File: config.mk
export PLATFORM = asap7
export DESIGN_NAME = lsu_data_port
export DESIGN_NICKNAME = d
export VERILOG_FILES = /design/src/rtl/lsu_data_port.sv
export SDC_FILE = /design/constraint.sdc
export NUM_CORES = 1
export LEC_CHECK = 0
export BUFFER_PORTS_ARGS = -buffer_cell BUFx2_ASAP7_75t_R
export CAP_MARGIN = 10
export CORE_MARGIN = 1.5
export CORE_UTILIZATION = 45
export CORNER = BC
export DETAILED_ROUTE_END_ITERATION = 12
export PLACE_DENSITY_LB_ADDON = 0.08
export SETUP_SLACK_MARGIN = 2.0
export SYNTH_ARGS = -nofsm -noshare
export SYNTH_HDL_FRONTEND = slang
export SYNTH_SLANG_ARGS = --single-unit
File: constraint.sdc
# times in ps, capacitances in fF
create_clock -name clk -period 450 [get_ports clk]
set_clock_uncertainty 15 [all_clocks]
set_input_delay 67.5 -clock clk [delete_from_list [all_inputs] [get_ports clk]]
set_output_delay 67.5 -clock clk [all_outputs]
set_load 3 [all_outputs]
File: src/rtl/lsu_data_port.sv
// Load/store data-port controller: one outstanding access, request/grant/response to data memory.
// Optional LSU_MISALIGN_TRAP_EN: reject misaligned accesses with misalign_o instead of force-aligning.
module lsu_data_port #(
  parameter int XLEN = 32
) (
  input  logic            clk,
  input  logic            rst,
  input  logic            acc_valid_i,
  input  logic            acc_store_i,
  input  logic [1:0]      acc_size_i,
  input  logic            acc_unsigned_i,
  input  logic [XLEN-1:0] acc_addr_i,
  input  logic [XLEN-1:0] acc_wdata_i,
  input  logic            flush_i,
  output logic            stall_o,
  output logic            dmem_req_o,
  output logic            dmem_we_o,
  output logic [3:0]      dmem_be_o,
  output logic [XLEN-1:0] dmem_addr_o,
  output logic [XLEN-1:0] dmem_wdata_o,
  input  logic            dmem_gnt_i,
  input  logic            dmem_rvalid_i,
  input  logic [XLEN-1:0] dmem_rdata_i,
  output logic            done_o,
  output logic [XLEN-1:0] rdata_o,
  output logic            misalign_o
);

  typedef enum logic [1:0] {IDLE, REQ, WAIT, DONE} state_t;

  state_t          state, state_next;
  logic            store_q;
  logic [1:0]      size_q;
  logic            uns_q;
  logic [1:0]      lo_q;
  logic            mis_q;
  logic            drain_q;
  logic            req_q;
  logic            we_q;
  logic [3:0]      be_q;
  logic [XLEN-1:0] addr_q;
  logic [XLEN-1:0] wdata_q;
  logic [XLEN-1:0] rdata_q;
  logic            accept;
  logic            mis_now;
  logic [1:0]      lo_eff;

  function automatic logic [3:0] calc_be(input logic [1:0] size, input logic [1:0] lo);
    case (size)
      2'b00:   calc_be = 4'b0001 << lo;
      2'b01:   calc_be = 4'b0011 << {lo[1], 1'b0};
      default: calc_be = 4'b1111;
    endcase
  endfunction

  function automatic logic [31:0] calc_wdata(input logic [1:0] size, input logic [31:0] data);
    case (size)
      2'b00:   calc_wdata = {4{data[7:0]}};
      2'b01:   calc_wdata = {2{data[15:0]}};
      default: calc_wdata = data;
    endcase
  endfunction

  function automatic logic is_misaligned(input logic [1:0] size, input logic [1:0] lo);
    case (size)
      2'b00:   is_misaligned = 1'b0;
      2'b01:   is_misaligned = lo[0];
      default: is_misaligned = (lo != 2'b00);
    endcase
  endfunction

  // Natural alignment of the low address bits; identity for already aligned accesses.
  function automatic logic [1:0] align_lo(input logic [1:0] size, input logic [1:0] lo);
    case (size)
      2'b00:   align_lo = lo;
      2'b01:   align_lo = {lo[1], 1'b0};
      default: align_lo = 2'b00;
    endcase
  endfunction

  function automatic logic [31:0] extend(input logic [31:0] raw, input logic [1:0] size,
                                         input logic [1:0] lo, input logic uns);
    logic [31:0] byte_sh;
    logic [31:0] half_sh;
    byte_sh = raw >> {lo, 3'b000};
    half_sh = raw >> {lo[1], 4'b0000};
    case (size)
      2'b00:   extend = {{24{~uns & byte_sh[7]}}, byte_sh[7:0]};
      2'b01:   extend = {{16{~uns & half_sh[15]}}, half_sh[15:0]};
      default: extend = raw;
    endcase
  endfunction

  assign accept = (state == IDLE) && acc_valid_i && !flush_i;
  assign lo_eff = align_lo(acc_size_i, acc_addr_i[1:0]);
`ifdef LSU_MISALIGN_TRAP_EN
  assign mis_now = is_misaligned(acc_size_i, acc_addr_i[1:0]);
`else
  assign mis_now = 1'b0;
`endif

  always_ff @(posedge clk) begin
    if (rst) begin
      state <= IDLE;
    end else begin
      state <= state_next;
    end
  end

  always_comb begin
    state_next = state;
    stall_o    = 1'b0;
    done_o     = 1'b0;
    misalign_o = 1'b0;
    case (state)
      IDLE: begin
        stall_o = acc_valid_i;
        if (accept) begin
          state_next = mis_now ? DONE : REQ;
        end else begin
          state_next = IDLE;
        end
      end
      REQ: begin
        stall_o = 1'b1;
        if (flush_i) begin
          state_next = IDLE;
        end else if (dmem_gnt_i) begin
          state_next = WAIT;
        end else begin
          state_next = REQ;
        end
      end
      WAIT: begin
        // A flushed load/store still waits for its response so memory never sees an orphan.
        stall_o = 1'b1;
        if (dmem_rvalid_i) begin
          state_next = (drain_q || flush_i) ? IDLE : DONE;
        end else begin
          state_next = WAIT;
        end
      end
      DONE: begin
        state_next = IDLE;
        if (mis_q) begin
          misalign_o = !flush_i;
        end else begin
          done_o = !flush_i;
        end
      end
      default: begin
        state_next = IDLE;
      end
    endcase
  end

  always_ff @(posedge clk) begin
    if (rst) begin
      store_q <= 1'b0;
      size_q  <= 2'b00;
      uns_q   <= 1'b0;
      lo_q    <= 2'b00;
      mis_q   <= 1'b0;
      drain_q <= 1'b0;
      req_q   <= 1'b0;
      we_q    <= 1'b0;
      be_q    <= 4'b0000;
      addr_q  <= 32'h0000_0000;
      wdata_q <= 32'h0000_0000;
      rdata_q <= 32'h0000_0000;
    end else begin
      case (state)
        IDLE: begin
          if (accept) begin
            store_q <= acc_store_i;
            size_q  <= acc_size_i;
            uns_q   <= acc_unsigned_i;
            lo_q    <= lo_eff;
            mis_q   <= mis_now;
            drain_q <= 1'b0;
            rdata_q <= 32'h0000_0000;
            if (!mis_now) begin
              req_q   <= 1'b1;
              we_q    <= acc_store_i;
              be_q    <= calc_be(acc_size_i, lo_eff);
              addr_q  <= {acc_addr_i[31:2], 2'b00};
              wdata_q <= acc_store_i ? calc_wdata(acc_size_i, acc_wdata_i) : 32'h0000_0000;
            end
          end
        end
        REQ: begin
          if (flush_i || dmem_gnt_i) begin
            req_q   <= 1'b0;
            we_q    <= 1'b0;
            be_q    <= 4'b0000;
            addr_q  <= 32'h0000_0000;
            wdata_q <= 32'h0000_0000;
          end
        end
        WAIT: begin
          if (flush_i) begin
            drain_q <= 1'b1;
          end
          if (dmem_rvalid_i && !store_q) begin
            rdata_q <= extend(dmem_rdata_i, size_q, lo_q, uns_q);
          end
        end
        default: begin
          drain_q <= 1'b0;
        end
      endcase
    end
  end

  assign dmem_req_o   = req_q;
  assign dmem_we_o    = we_q;
  assign dmem_be_o    = be_q;
  assign dmem_addr_o  = addr_q;
  assign dmem_wdata_o = wdata_q;
  assign rdata_o      = rdata_q;

endmodule

# --- After elaboration in Yosys (flattened, before gate mapping) ---
# Cells that the tools add are included.
classes:
  n_eq_ne: 9
  shift: 4
  n_mux: 32
  bitwise: 4
  n_reduce_logical: 17
op_table:
  columns: ["operator", "n"]
  rows:
  - ["32-bit one-hot mux with 2 select lines", 5]
  - ["32-bit 2-to-1 mux", 6]
  - ["32-bit by 5-bit right shift with 16-bit output", 1]
  - ["32-bit by 5-bit right shift with 8-bit output", 1]
  - ["4-bit one-hot mux with 2 select lines", 2]
  - ["3-bit AND reduction", 3]
  - ["2-bit 2-to-1 mux", 4]
  - ["4-bit 2-to-1 mux", 2]
  - ["2-bit inequality test, second input constant", 4]
  - ["2-bit one-hot mux with 4 select lines", 1]
  - ["1-bit 2-to-1 mux", 7]
  - ["2-bit by 1-bit equality test with 1-bit output, second input constant", 3]
  - ["2-bit zero test", 3]
  - ["1-bit one-hot mux with 2 select lines", 3]
  - ["2-bit equality test, second input constant", 2]
  - ["2-bit one-hot mux with 2 select lines", 1]
  - ["2-bit nonzero test", 2]
  - ["1-bit by 2-bit left shift with 4-bit output, first input constant", 1]
  - ["2-bit by 2-bit left shift with 4-bit output, first input constant", 1]
  - ["1-bit logical AND", 3]
  - ["1-bit one-hot mux with 3 select lines", 1]
  - ["1-bit bitwise AND", 2]
  - ["1-bit zero test", 2]
  - ["1-bit logical OR", 2]
  - ["other kinds (3)", 4]
totals:
  register_bits: 111
  elab_cells: 78

# --- Logic depth before layout (Yosys ltp) ---
# Gate-level depths: netlist of the first run.
depth:
  depth_word: 6
  depth_mapped: 8

# --- Worst setup path after synthesis of the first run ---
# OpenSTA, ideal clock, no wires.
synth_path:
  path_type: "input -> register"
  startpoint: "in acc_size_i[0]"
  endpoint: "reg wdata_q[30] (netlist: dmem_wdata_o[30])"
  arrival_time_ps: 188.6
  required_ps: 420.0
  setup_slack_ps: 231.4
  cell_stages: 7
  cell_sequence: "BUFx2 > BUFx3 > NAND2x1 > OA211x2 > AO21x1 > OAI22x1 > AND2x2"
synth_via:
  elab_chain_len: 5
synth_rtl:
  columns: ["element", "line", "text"]
  rows:
  - ["start: declaration", "10", "input logic [1:0] acc_size_i,"]
  - ["2-bit by 1-bit equality test with 1-bit output / 2-bit zero test (equally long branches)", "57", "case (size)"]
  - ["32-bit one-hot mux with 2 select lines (*)", "57", null]
  - ["32-bit 2-to-1 mux (*)", "187", "wdata_q <= acc_store_i ? calc_wdata(acc_size_i, acc_wdata_i) : 32'h0000_0000;"]
  - ["32-bit 2-to-1 mux (*)", "174", "if (accept) begin"]
  - ["32-bit one-hot mux with 2 select lines (*)", "172", "case (state)"]
  - ["end signal: assignment", "187", null]
  - ["end: declaration", "42", "logic [XLEN-1:0] wdata_q;"]
# Mark *: on every way between the ends. The rest lies on a longest branch, timed or not. The select of a mux whose other input is x is not followed.
# A chain may end at the register's enable or synchronous reset.

# --- Worst setup path in the final report of the first run ---
layout_path:
  startpoint: "reg state[0]"
  endpoint: "reg we_q (netlist: dmem_we_o)"
layout_via:
  elab_chain_len: 5
layout_rtl:
  columns: ["element", "line", "text"]
  rows:
  - ["start: declaration", "31", "state_t state, state_next;"]
  - ["start signal: assignment", "106", "state <= state_next;"]
  - ["2-bit zero test", "94, 172", null]
  - ["1-bit logical AND (2 in a row)", "94", "assign accept = (state == IDLE) && acc_valid_i && !flush_i;"]
  - ["2-bit inequality test (no line)", null, null]
  - ["3-bit AND reduction (no line)", null, null]
  - ["end signal: assignment", "184", "we_q <= acc_store_i;"]
  - ["end: declaration", "39", "logic we_q;"]
# Parallel ways exist; a longest one is shown, timed or not.

==> results of run 1 <==
==> cell usage after synthesis (2+ instances only) <==
library cell / n / share of area
INVx1_ASAP7_75t_R: 155 / 0.075
DFFHQNx1_ASAP7_75t_R: 109 / 0.35
AND2x2_ASAP7_75t_R: 80 / 0.078
AO21x1_ASAP7_75t_R: 62 / 0.060
OAI22x1_ASAP7_75t_R: 62 / 0.10
OA21x2_ASAP7_75t_R: 54 / 0.061
NAND2x1_ASAP7_75t_R: 49 / 0.047
BUFx2_ASAP7_75t_R: 45 / 0.036
AOI21x1_ASAP7_75t_R: 30 / 0.039
OR2x2_ASAP7_75t_R: 24 / 0.023
OA211x2_ASAP7_75t_R: 13 / 0.017
AND3x1_ASAP7_75t_R: 12 / 0.012
AO22x1_ASAP7_75t_R: 11 / 0.016
BUFx3_ASAP7_75t_R: 11 / 0.011
NOR2x1_ASAP7_75t_R: 11 / 0.011
AO221x1_ASAP7_75t_R: 6 / 0.0097
AOI22x1_ASAP7_75t_R: 6 / 0.0097
AND4x1_ASAP7_75t_R: 4 / 0.0045
AND5x1_ASAP7_75t_R: 4 / 0.0052
AO222x2_ASAP7_75t_R: 4 / 0.0078
OR3x1_ASAP7_75t_R: 4 / 0.0039
BUFx12f_ASAP7_75t_R: 3 / 0.0087
INVx2_ASAP7_75t_R: 2 / 0.0013
==> flip-flops by register name, indices dropped and copies added (netlist names) <==
| name | cells |
|---|---|
| dmem_wdata_o | 32 |
| rdata_o | 32 |
| dmem_addr_o | 30 |
| dmem_be_o | 4 |
| lo_q | 2 |
| size_q | 2 |
| state | 2 |
| dmem_req_o | 1 |
| dmem_we_o | 1 |
| drain_q | 1 |
| store_q | 1 |
| uns_q | 1 |
==> stage by stage <==
stage / hold slack (ps) / setup slack, ps / std cells / cell area (um^2)
5_1_grt: 17.9 / 144 / 1042 / 105
3_3_place_gp: 30.2 / 142 / 1027 / 104
2_1_floorplan: 31.3 / 231 / 771 / 90.3
6_report: 21.0 / 152 / 1042 / 105
4_1_cts: 19.1 / 159 / 1042 / 105
3_5_place_dp: 30.0 / 136 / 1027 / 104
==> routing by layer <==
layer / track usage / up-vias
M6: 0 / 0
M5: 0.0325 / 0
M3: 0.175 / 408
M4: 0.0397 / 137
M1: - / 2822
M2: 0.190 / 3718
M7: 0 / -
==> logic make-up (layout without fill, tap and decap cells) <==
kind of cell / after synthesis / in the layout / synth area share
AO/OA/AOI/OAI: 251 / 251 / 0.325
buffers and inverters: 218 / 385 / 0.135
flip-flops: 109 / 109 / 0.352
other: 1 / 3 / 0.000485
AND/OR/NAND/NOR: 190 / 190 / 0.187
==> report_power, final <==
group	internal, mW	switching, mW
Sequential	0.379	0.0120
Combinational	0.0888	0.108
Clock	0.0613	0.132
Total	0.529	0.251
==> path summary, 6_finish.rpt <==
path / endpoint / slack [ps] / from / depth (start not counted)
max: dmem_we_o$_SDFFE_PP0P_ / 152 / state[0]$_SDFF_PP0_ / 6
min reg2reg: rdata_o[5]$_SDFFE_PP0P_ / 31 / rdata_o[5]$_SDFFE_PP0P_ / 2
max reg2reg: dmem_we_o$_SDFFE_PP0P_ / 152 / state[0]$_SDFF_PP0_ / 6
min: uns_q$_SDFFE_PP0P_ / 21 / acc_unsigned_i / 2
==> area by class of cell <==
cell class,count,share of cell area
timing repair buffer,213,0.149
inverter,157,0.0654
clock inverter,5,0.00705
multi-input combinational,441,0.438
clock buffer,10,0.00940
tie,3,0.00124
tap,104,0.0287
sequential,109,0.301
==> results.md, run 1 <==
- Insertion delay of the later-clocked pin in the worst-skew pair: 50 ps
- Share of final-layout standard cells stronger than drive strength 1: 0.435
- Max-slew violation count: 0
- Cell seen most often among critical-path stages: OA21x2_ASAP7_75t_R
- Worst rel slew slack: 0.445
- Sum of routed wire length over all layers: 2.21 mm
- Time the worst path needs with I/O delays and setup: 298 ps
- Area delta synth->final: 16.9%
- Vias per std cell: 6.80
- Area of the mapped netlist: 90.3 um^2
- Post-detailed-route DRC marker count: 0
- Family with the most delay on the worst path: compound AO/OA/AOI/OAI gates
- Clk sinks: 109
- Number of distinct standard cells referenced by the synthesized netlist: 31
- Clock-pin slew on the worst setup and hold paths: 24 ps
- Path type of the worst min-delay path: input port to flop
- Initial Utilization: 0.454
- Routed wirelength normalized by instance count: 2.12 um
- Via count of the first global-routing pass: 6791
- Hold Violations, Final: 0
- Number of hold-repair buffers added at the cts stage: 0
- Resized Gates After CTS: 0
- Routed length on M2: 835 um
- Standard-cell row count: 52
- Number of instances in the synthesized netlist: 769
- CP Max Fanout: 26
- Status: completed
- Worst-margin pin slew: 178 ps
- Area enclosed by the die boundary: 295 um^2
- Endpoint kind of the worst setup timing path: flop
- Critical path arrival: 321 ps
- Vertical die dimension: 17.2 um
- Cell-by-cell listing of the critical path: INVx1 -> OA21x2 -> OA21x2 -> BUFx3 -> OA21x2 -> NOR2x1
- Total CTS buffers: 9
- Gr usage total: 0.0896
- Total of buffers placed on input and output ports: 207
- Synth warnings: 1
- Share of the yosys chip area belonging to registers: 0.352
- Power density over cell area: 7400 nW/um^2
- RSZ-0062 raised after global routing: false
- Last weighted congestion value of the routability-driven placer: 0.570
- Routed wire length on M3: 1.03 mm
- CP bufs+invs: 2
- Crit path launch type: flop
- Wire length of the first global-routing pass: 3.47 mm
- Cell at the root of the clock tree: BUFx4_ASAP7_75t_R
- Antenna fix cells: 0
- Post-route clock period utilization: 0.662
- NumNets Final: 1040
- Drt initial violations: 144
- Largest net degree at the start of global routing: 63
- Count of filler cells inserted in the layout: 1167
- Number of H-tree levels: 3
- Maximum count of clock buffers along a single path: 2
- Count of pins on the block boundary: 211
- Worst ir drop on vdd: 0.00205 V
- Overall power of the completed layout: 0.781 mW
- Mean instance size in the synthesized netlist: 0.117 um^2
- Highest routing layer actually used: M5
- Maximum capacitance violations: 0
- First-pass iteration count of the detailed router: 4
- Final setup TNS: 0 ps
- Worst stage delay on the critical path: 63 ps
- Sequential Area: 31.8 um^2
- Top FF cell, synth: DFFHQNx1_ASAP7_75t_R
- Commonest non-fill, non-tap cell in the layout: BUFx2_ASAP7_75t_R
- TritonCTS clock tree: done
- CP max-delay cell: DFFHQNx1_ASAP7_75t_R
- Via count of the routed design: 7085
- Maximum operating frequency: 3360 MHz
- Setup Viol. Count Final: 0
- Core outline area: 199 um^2
- Number of nets still failing antenna checks after routing: 0
- Detail Placement HPWL: 1.72 mm
- Leak: 64.3 nW
- Register bit count reported by yosys: 109
- DR WL M4: 227 um
- Category of the most critical setup path: flop to flop
- Area of the multi-input gates: 46.2 um^2
- Die Span X: 17.2 um
- Post-layout utilization of the core: 0.531
- Most frequent cells in the layout: BUFx2_ASAP7_75t_R, INVx1_ASAP7_75t_R, DFFHQNx1_ASAP7_75t_R
- Number of buffers added for setup after CTS: 0
- Fraction of synthesis flops using an asynchronous set or reset pin: 0
- Overflow after GRT: 0
- Worst endpoint required time: 473 ps
Power figures use the tool's default switching activity.
==> inputs of run 2 (changes only) <==
- ABC_AREA: default -> 1
- clock period: 450 -> 250 ps (I/O delays scaled with it)
==> run 2 against run 1 <==
  * Sequential share of layout area is 2.3 points lower
  * Cell count grew 8.8%
  * Global-route usage rose by 0.51 points
  * First-iteration DRC count up 6.9%
  * Worst hold slack lost 19 ps
  * Flip-flop and latch count is the same
  * Sequential power up 80%
  * Synthesized cell count did not move
  * Area after synthesis shrank 0.60%
  * Highest routed layer unchanged
  * Maximum frequency is 20% higher
==> results.md, run 2 <==
- CP max-delay cell: DFFHQNx2_ASAP7_75t_R (was DFFHQNx1_ASAP7_75t_R)
- Insertion delay of the later-clocked pin in the worst-skew pair: 51 ps (was 50 ps)
- Core outline area: 194 um^2 (was 199 um^2)
- Total CTS buffers: 9 (unchanged)
- Largest area contributor in the synthesized netlist: DFFHQNx1_ASAP7_75t_R (unchanged)
- Area contributors post-synth: DFFHQNx1_ASAP7_75t_R, OAI21x1_ASAP7_75t_R, OA21x2_ASAP7_75t_R, NOR2x1_ASAP7_75t_R, INVx1_ASAP7_75t_R (was DFFHQNx1_ASAP7_75t_R, OAI22x1_ASAP7_75t_R, AND2x2_ASAP7_75t_R, INVx1_ASAP7_75t_R, OA21x2_ASAP7_75t_R)
- Top FF cell, synth: DFFHQNx1_ASAP7_75t_R (unchanged)
- Summed area of non-filler cells in the final layout: 114 um^2 (was 105 um^2)
- Post-route clock period utilization: 0.992 (was 0.662)
- Cell-by-cell listing of the critical path: BUFx3 -> INVx2 -> OR4x1 -> NAND2x2 -> NOR2x2 -> BUFx6f -> NOR2x1 -> OA21x2 (was INVx1 -> OA21x2 -> OA21x2 -> BUFx3 -> OA21x2 -> NOR2x1)
- Family with the most delay on the worst path: simple AND/OR/NAND/NOR gates (was compound AO/OA/AOI/OAI gates)
- Share of final-layout standard cells stronger than drive strength 1: 0.443 (was 0.435)
- Area of the mapped netlist: 89.7 um^2 (was 90.3 um^2)
- RSZ-0062 raised after global routing: true (was false)
- Fraction of synthesis flops using an asynchronous set or reset pin: 0 (unchanged)
- CP Max Fanout: 30 (was 26)
- Total of buffers placed on input and output ports: 207 (unchanged)
- Post-detailed-route DRC marker count: 0 (unchanged)
- Number of nets still failing antenna checks after routing: 0 (unchanged)
- Worst ir drop on vdd: 0.00373 V (was 0.00205 V)
- Drt initial violations: 154 (was 144)
- Final setup TNS: 0 ps (unchanged)
- Count of filler cells inserted in the layout: 1132 (was 1167)
- TritonCTS clock tree: done (unchanged)
- Area delta synth->final: 27.3% (was 16.9%)
- Via count of the routed design: 7366 (was 7085)
- Register bit count reported by yosys: 109 (unchanged)
- Overall power of the completed layout: 1.54 mW (was 0.781 mW)
- Via count of the first global-routing pass: 7184 (was 6791)
- Crit path launch type: flop (unchanged)
- Maximum count of clock buffers along a single path: 2 (unchanged)
- Gr usage total: 0.0948 (was 0.0896)
- Vias per std cell: 6.50 (was 6.80)
- Number of H-tree levels: 3 (unchanged)
- NumNets Final: 1133 (was 1040)
- Global Route M2 Usage: 0.207 (was 0.190)
- Last weighted congestion value of the routability-driven placer: 0.567 (was 0.570)
- Post-DP Area: 106 um^2 (was 104 um^2)
- Area enclosed by the die boundary: 293 um^2 (was 295 um^2)
- Time the worst path needs with I/O delays and setup: 248 ps (was 298 ps)
- Standard-cell row count: 51 (was 52)
- Largest net degree at the start of global routing: 40 (was 63)
- Hold Violations, Final: 0 (unchanged)
- Number of instances in the synthesized netlist: 769 (unchanged)
- Overflow after GRT: 0 (unchanged)
- Number of distinct standard cells referenced by the synthesized netlist: 25 (was 31)
- Most frequent cells in the layout: BUFx2_ASAP7_75t_R, INVx1_ASAP7_75t_R, DFFHQNx1_ASAP7_75t_R (unchanged)
- Sum of routed wire length over all layers: 2.31 mm (was 2.21 mm)
- Share of the yosys chip area belonging to registers: 0.354 (was 0.352)
- Synth warnings: 1 (unchanged)
- Worst endpoint required time: 278 ps (was 473 ps)
- Power density over cell area: 13500 nW/um^2 (was 7400 nW/um^2)
- Vertical die dimension: 17.1 um (was 17.2 um)
- Leak: 71.1 nW (was 64.3 nW)
- Worst stage delay on the critical path: 46 ps (was 63 ps)
- Cell total after placement: 1042 (was 1027)
- Maximum operating frequency: 4030 MHz (was 3360 MHz)
- Endpoint kind of the worst setup timing path: flop (unchanged)
- Top Usage Layer GRT: M2 (unchanged)
- Detail Placement HPWL: 1.75 mm (was 1.72 mm)
- Worst rel slew slack: 0.600 (was 0.445)
- Clk sinks: 109 (unchanged)
- Cell with the most instances after synthesis: INVx1_ASAP7_75t_R (unchanged)
- Path type of the worst min-delay path: input port to flop (unchanged)
- Maximum capacitance violations: 0 (unchanged)
- CP bufs+invs: 3 (was 2)
- Routed wirelength normalized by instance count: 2.04 um (was 2.12 um)
- Worst-margin pin slew: 128 ps (was 178 ps)
- Critical path arrival: 275 ps (was 321 ps)
- Status: completed (unchanged)
- Count of pins on the block boundary: 211 (unchanged)
- Wire length of the first global-routing pass: 3.68 mm (was 3.47 mm)
- Max-slew violation count: 0 (unchanged)
- Top cells by instance count after synthesis: INVx1_ASAP7_75t_R, DFFHQNx1_ASAP7_75t_R, OAI21x1_ASAP7_75t_R, NOR2x1_ASAP7_75t_R, OA21x2_ASAP7_75t_R (was INVx1_ASAP7_75t_R, DFFHQNx1_ASAP7_75t_R, AND2x2_ASAP7_75t_R, AO21x1_ASAP7_75t_R, OAI22x1_ASAP7_75t_R)
- Setup Viol. Count Final: 0 (unchanged)
- Cell at the root of the clock tree: BUFx4_ASAP7_75t_R (unchanged)
- Category of the most critical setup path: flop to flop (unchanged)
- Mean instance size in the synthesized netlist: 0.117 um^2 (about the same)
- Post-Layout Cell Count: 1134 (was 1042)
- Global-route track usage on M3: 0.186 (was 0.175)
- M4 global-route usage: 0.0365 (was 0.0397)
- Fraction of post-synthesis cell area in the top cell type by area: 0.354 (was 0.352)
- Die Span X: 17.1 um (was 17.2 um)
- First-pass iteration count of the detailed router: 4 (unchanged)
- Antenna fix cells: 0 (unchanged)
- Clock-pin slew on the worst setup and hold paths: 26 ps (was 24 ps)
- Worst reg-to-reg setup slack: 2 ps (was 152 ps)
- Initial Utilization: 0.462 (was 0.454)
- Commonest non-fill, non-tap cell in the layout: BUFx2_ASAP7_75t_R (unchanged)
-- run 2: area by class of cell --
cell class	instances	area, um^2	share of cell area
flip-flops and latches	109	31.8	0.279
well taps	102	2.97	0.0261
tie cells	3	0.131	0.00115
multi-input cells	474	47.9	0.420
inverters	130	5.76	0.0504
clock inverters	6	1.31	0.0115
clock buffers	10	1.36	0.0119
repair buffers	300	22.9	0.200
-- run 2: final timing paths --
check / startpoint / end / depth (start not counted)
setup / recovery: state[1]$_SDFF_PP0_ / dmem_addr_o[11]$_SDFFE_PP0P_ / 8
hold / removal: dmem_rdata_i[27] / rdata_o[27]$_SDFFE_PP0P_ / 4
setup reg to reg: state[1]$_SDFF_PP0_ / dmem_addr_o[11]$_SDFFE_PP0P_ / 8
hold reg to reg: rdata_o[18]$_SDFFE_PP0P_ / rdata_o[18]$_SDFFE_PP0P_ / 3
-- run 2: worst register-to-register path: stages, from the launching register on --
cell and delay [ps]:
DFFHQNx2_ASAP7_75t_R 46, BUFx3_ASAP7_75t_R 19, INVx2_ASAP7_75t_R 11, OR4x1_ASAP7_75t_R 34, NAND2x2_ASAP7_75t_R 22, NOR2x2_ASAP7_75t_R 14, BUFx6f_ASAP7_75t_R 21, NOR2x1_ASAP7_75t_R 38
OA21x2_ASAP7_75t_R 19
-- run 2: logic make-up after synthesis --
group / synth area share
buf+inv: 0.113
compound gates: 0.328
simple gates: 0.205
flops: 0.354
other cells: 0.000488
-- run 2: metal layers --
layer,up-vias,wire [um]
M1,2979,-
M2,3836,867
M3,423,1090
M4,128,237
M5,0,115
M6,0,0
M7,-,0
-- run 2: through the flow --
step                 util  worst slack, ps  hold slack (ps)
global route        0.588            0.213            0.124
finish              0.588             2.08             2.23
floorplan               -             28.1             27.1
CTS                 0.584             2.70           0.0605
detailed placement  0.544             2.81             28.6
global placement    0.544             5.31             28.3
-- run 2: report_power, final --
| group | total (mW) | switching, mW | leakage, nW | internal (mW) |
|---|---|---|---|---|
| combinational | 0.402 | 0.230 | 51.4 | 0.173 |
| sequential | 0.705 | 0.0168 | 18.0 | 0.688 |
| clock | 0.428 | 0.262 | 1.75 | 0.166 |
-- run 2: repair_timing --
| item | in CTS | in global routing |
|---|---|---|
| resized for setup | 6 | 6 |
| pin swaps | 0 | 2 |
| hold endpoints to repair | 72 | 4 |
| hold buffers | 69 | 4 |
| setup buffers | 1 | 2 |
| endpoints found under the setup margin | 1 | 1 |
==> inputs of run 3 (changes only) <==
- GPL_ROUTABILITY_DRIVEN: default -> 0
- GPL_TIMING_DRIVEN: default -> 0
==> run 3 against run 2 <==
  * Total power barely moved
  * Combinational power increased by 2%
  * Die area unchanged
  * Flip-flop and latch count is the same
  * Critical path type unchanged
  * Largest power group unchanged
==> results.md, run 3 (synthesis results as in run 2) <==
- Via count of the routed design: 7415 (was 7366)
- Crit path launch type: flop (unchanged)
- Commonest non-fill, non-tap cell in the layout: BUFx2_ASAP7_75t_R (unchanged)
- Max-slew violation count: 0 (unchanged)
- NumNets Final: 1167 (was 1133)
- Initial Utilization: 0.462 (unchanged)
- Setup Viol. Count Final: 0 (unchanged)
- Cell-by-cell listing of the critical path: AND3x2 -> NAND2x2 -> INVx3 -> AOI21x1 -> BUFx3 -> OAI21x1 -> AOI21x1 (was BUFx3 -> INVx2 -> OR4x1 -> NAND2x2 -> NOR2x2 -> BUFx6f -> NOR2x1 -> OA21x2)
- Worst Hold End: rdata_o[17]$_SDFFE_PP0P_ (was rdata_o[27]$_SDFFE_PP0P_)
- Critical path arrival: 261 ps (was 275 ps)
- Post-detailed-route DRC marker count: 0 (unchanged)
- Worst rel slew slack: 0.783 (was 0.600)
- End of the worst register-to-register path: rdata_o[24]$_SDFFE_PP0P_ (was dmem_addr_o[11]$_SDFFE_PP0P_)
- Summed area of non-filler cells in the final layout: 115 um^2 (was 114 um^2)
- Wire length of the first global-routing pass: 3.67 mm (was 3.68 mm)
- Routed wirelength normalized by instance count: 2.01 um (was 2.04 um)
- RSZ-0062 raised after global routing: false (was true)
- Post-DP Area: 108 um^2 (was 106 um^2)
- Cell at the root of the clock tree: BUFx4_ASAP7_75t_R (unchanged)
- Total CTS buffers: 9 (unchanged)
- Most frequent cells in the layout: BUFx2_ASAP7_75t_R, INVx1_ASAP7_75t_R, DFFHQNx1_ASAP7_75t_R (unchanged)
- Detail Placement HPWL: 1.85 mm (was 1.75 mm)
- Count of cells along the worst register-to-register path: 7 (was 8)
- Total of buffers placed on input and output ports: 206 (was 207)
- Maximum count of clock buffers along a single path: 2 (unchanged)
- Clk sinks: 109 (unchanged)
- Time the worst path needs with I/O delays and setup: 236 ps (was 248 ps)
- Post-route clock period utilization: 0.943 (was 0.992)
- Via count of the first global-routing pass: 7221 (was 7184)
- Vertical die dimension: 17.1 um (unchanged)
- Number of nets still failing antenna checks after routing: 0 (unchanged)
- Reg-to-reg startpoint: state[1]$_SDFF_PP0_ (unchanged)
- Hold path startpoint: dmem_rdata_i[17] (was dmem_rdata_i[27])
- Area delta synth->final: 28.4% (was 27.3%)
- Clock-pin slew on the worst setup and hold paths: 24 ps (was 26 ps)
- Count of pins on the block boundary: 211 (unchanged)
- Share of final-layout standard cells stronger than drive strength 1: 0.458 (was 0.443)
- Leak: 71.7 nW (was 71.1 nW)
- Vias per std cell: 6.35 (was 6.50)
- Cell depth of the worst min-delay path: 5 (was 4)
- Worst reg-to-reg setup slack: 14 ps (was 2 ps)
- Path type of the worst min-delay path: input port to flop (unchanged)
- Antenna fix cells: 0 (unchanged)
- Category of the most critical setup path: flop to flop (unchanged)
- Sum of routed wire length over all layers: 2.34 mm (was 2.31 mm)
- Worst-margin pin slew: 69.5 ps (was 128 ps)
- Largest net degree at the start of global routing: 18 (was 40)
- Power density over cell area: 13300 nW/um^2 (was 13500 nW/um^2)
- Worst endpoint required time: 275 ps (was 278 ps)
- Number of H-tree levels: 3 (unchanged)
- Area enclosed by the die boundary: 293 um^2 (unchanged)
- Hold Violations, Final: 0 (unchanged)
- Worst ir drop on vdd: 0.00432 V (was 0.00373 V)
- Maximum operating frequency: 4240 MHz (was 4030 MHz)
- Final setup TNS: 0 ps (unchanged)
- TritonCTS clock tree: done (unchanged)
- First-pass iteration count of the detailed router: 3 (was 4)
- CP Max Fanout: 15 (was 30)
- Die Span X: 17.1 um (unchanged)
- Standard-cell row count: 51 (unchanged)
- Overflow after GRT: 0 (unchanged)
- Gr usage total: 0.0956 (was 0.0948)
- Endpoint kind of the worst setup timing path: flop (unchanged)
- Insertion delay of the later-clocked pin in the worst-skew pair: 50 ps (was 51 ps)
- Drt initial violations: 144 (was 154)
- Core outline area: 194 um^2 (unchanged)
- Cell seen most often among critical-path stages: AOI21x1_ASAP7_75t_R
- Worst stage delay on the critical path: 49 ps (was 46 ps)
- CP max-delay cell: DFFHQNx2_ASAP7_75t_R (unchanged)
- Maximum capacitance violations: 0 (unchanged)
- Status: completed (unchanged)
==> run 3: power by group <==
group	total (mW)	leakage, nW	switching, mW	internal (mW)
Combinational	0.412	52.1	0.234	0.178
Sequential	0.703	17.9	0.0154	0.688
Clock	0.419	1.69	0.233	0.187
Total	1.53	71.7	0.482	1.05
==> run 3: repair_timing <==
item,4_1_cts,5_1_grt
resized for setup,2,0
hold endpoints to repair,69,5
hold buffers,67,5
setup buffers,2,0
endpoints found under the setup margin,1,1
==> run 3: stage by stage <==
stage          power [mW]   util  hold slack (ps)  setup WS (ps)  std cells
3_3_place_gp         1.12  0.555             28.1           9.15       1079
2_1_floorplan        1.02      -             27.1           28.1        771
3_5_place_dp         1.12  0.555             28.4           11.4       1079
4_1_cts              1.54  0.592            0.217           2.34       1164
6_report             1.53  0.594             2.52           14.1       1168
5_1_grt              1.58  0.594            0.655           4.93       1168
==> run 3: routing by layer <==
layer	vias up	part of all wire	track usage	routed length [um]
M2	3843	0.40	0.214	940
M3	399	0.45	0.181	1040
M4	124	0.10	0.0396	242
M5	2	0.049	0.0335	116
M7	-	0	0	0
M6	0	0	0	0
M1	3047	-	-	-
==> run 3: how the worst max path moves through the flow <==
stage	start	endpoint	slack, ps	depth (start not counted)
after floorplan	state[1]$_SDFF_PP0_	dmem_addr_o[12]$_SDFFE_PP0P_	28	8
after global placement	state[1]$_SDFF_PP0_	dmem_wdata_o[9]$_SDFFE_PP0P_	9	8
after detailed placement	state[1]$_SDFF_PP0_	dmem_wdata_o[9]$_SDFFE_PP0P_	11	8
after CTS	state[1]$_SDFF_PP0_	stall_o	2	4
after global routing	state[1]$_SDFF_PP0_	rdata_o[15]$_SDFFE_PP0P_	5	7
final	state[1]$_SDFF_PP0_	rdata_o[24]$_SDFFE_PP0P_	14	7
==> run 3: final cells by class <==
| type | instances | area, um^2 |
|---|---|---|
| inverters | 130 | 5.73 |
| well taps | 102 | 2.97 |
| fillers | 1199 | 78.9 |
| plain buffers | 54 | 4.32 |
| clock inverters | 3 | 0.292 |
| clock buffers | 13 | 1.74 |
| repair buffers | 280 | 20.4 |
| tie cells | 3 | 0.131 |
| multi-input cells | 474 | 47.8 |
| flip-flops and latches | 109 | 31.8 |
==> run 3: critical path: cells and delay by family (launching register included) <==
kind                   cells  cell delay [ps]
buffers and inverters      2               48
flip-flops                 1               49
AO/OA/AOI/OAI              3               46
AND/OR/NAND/NOR            2               58
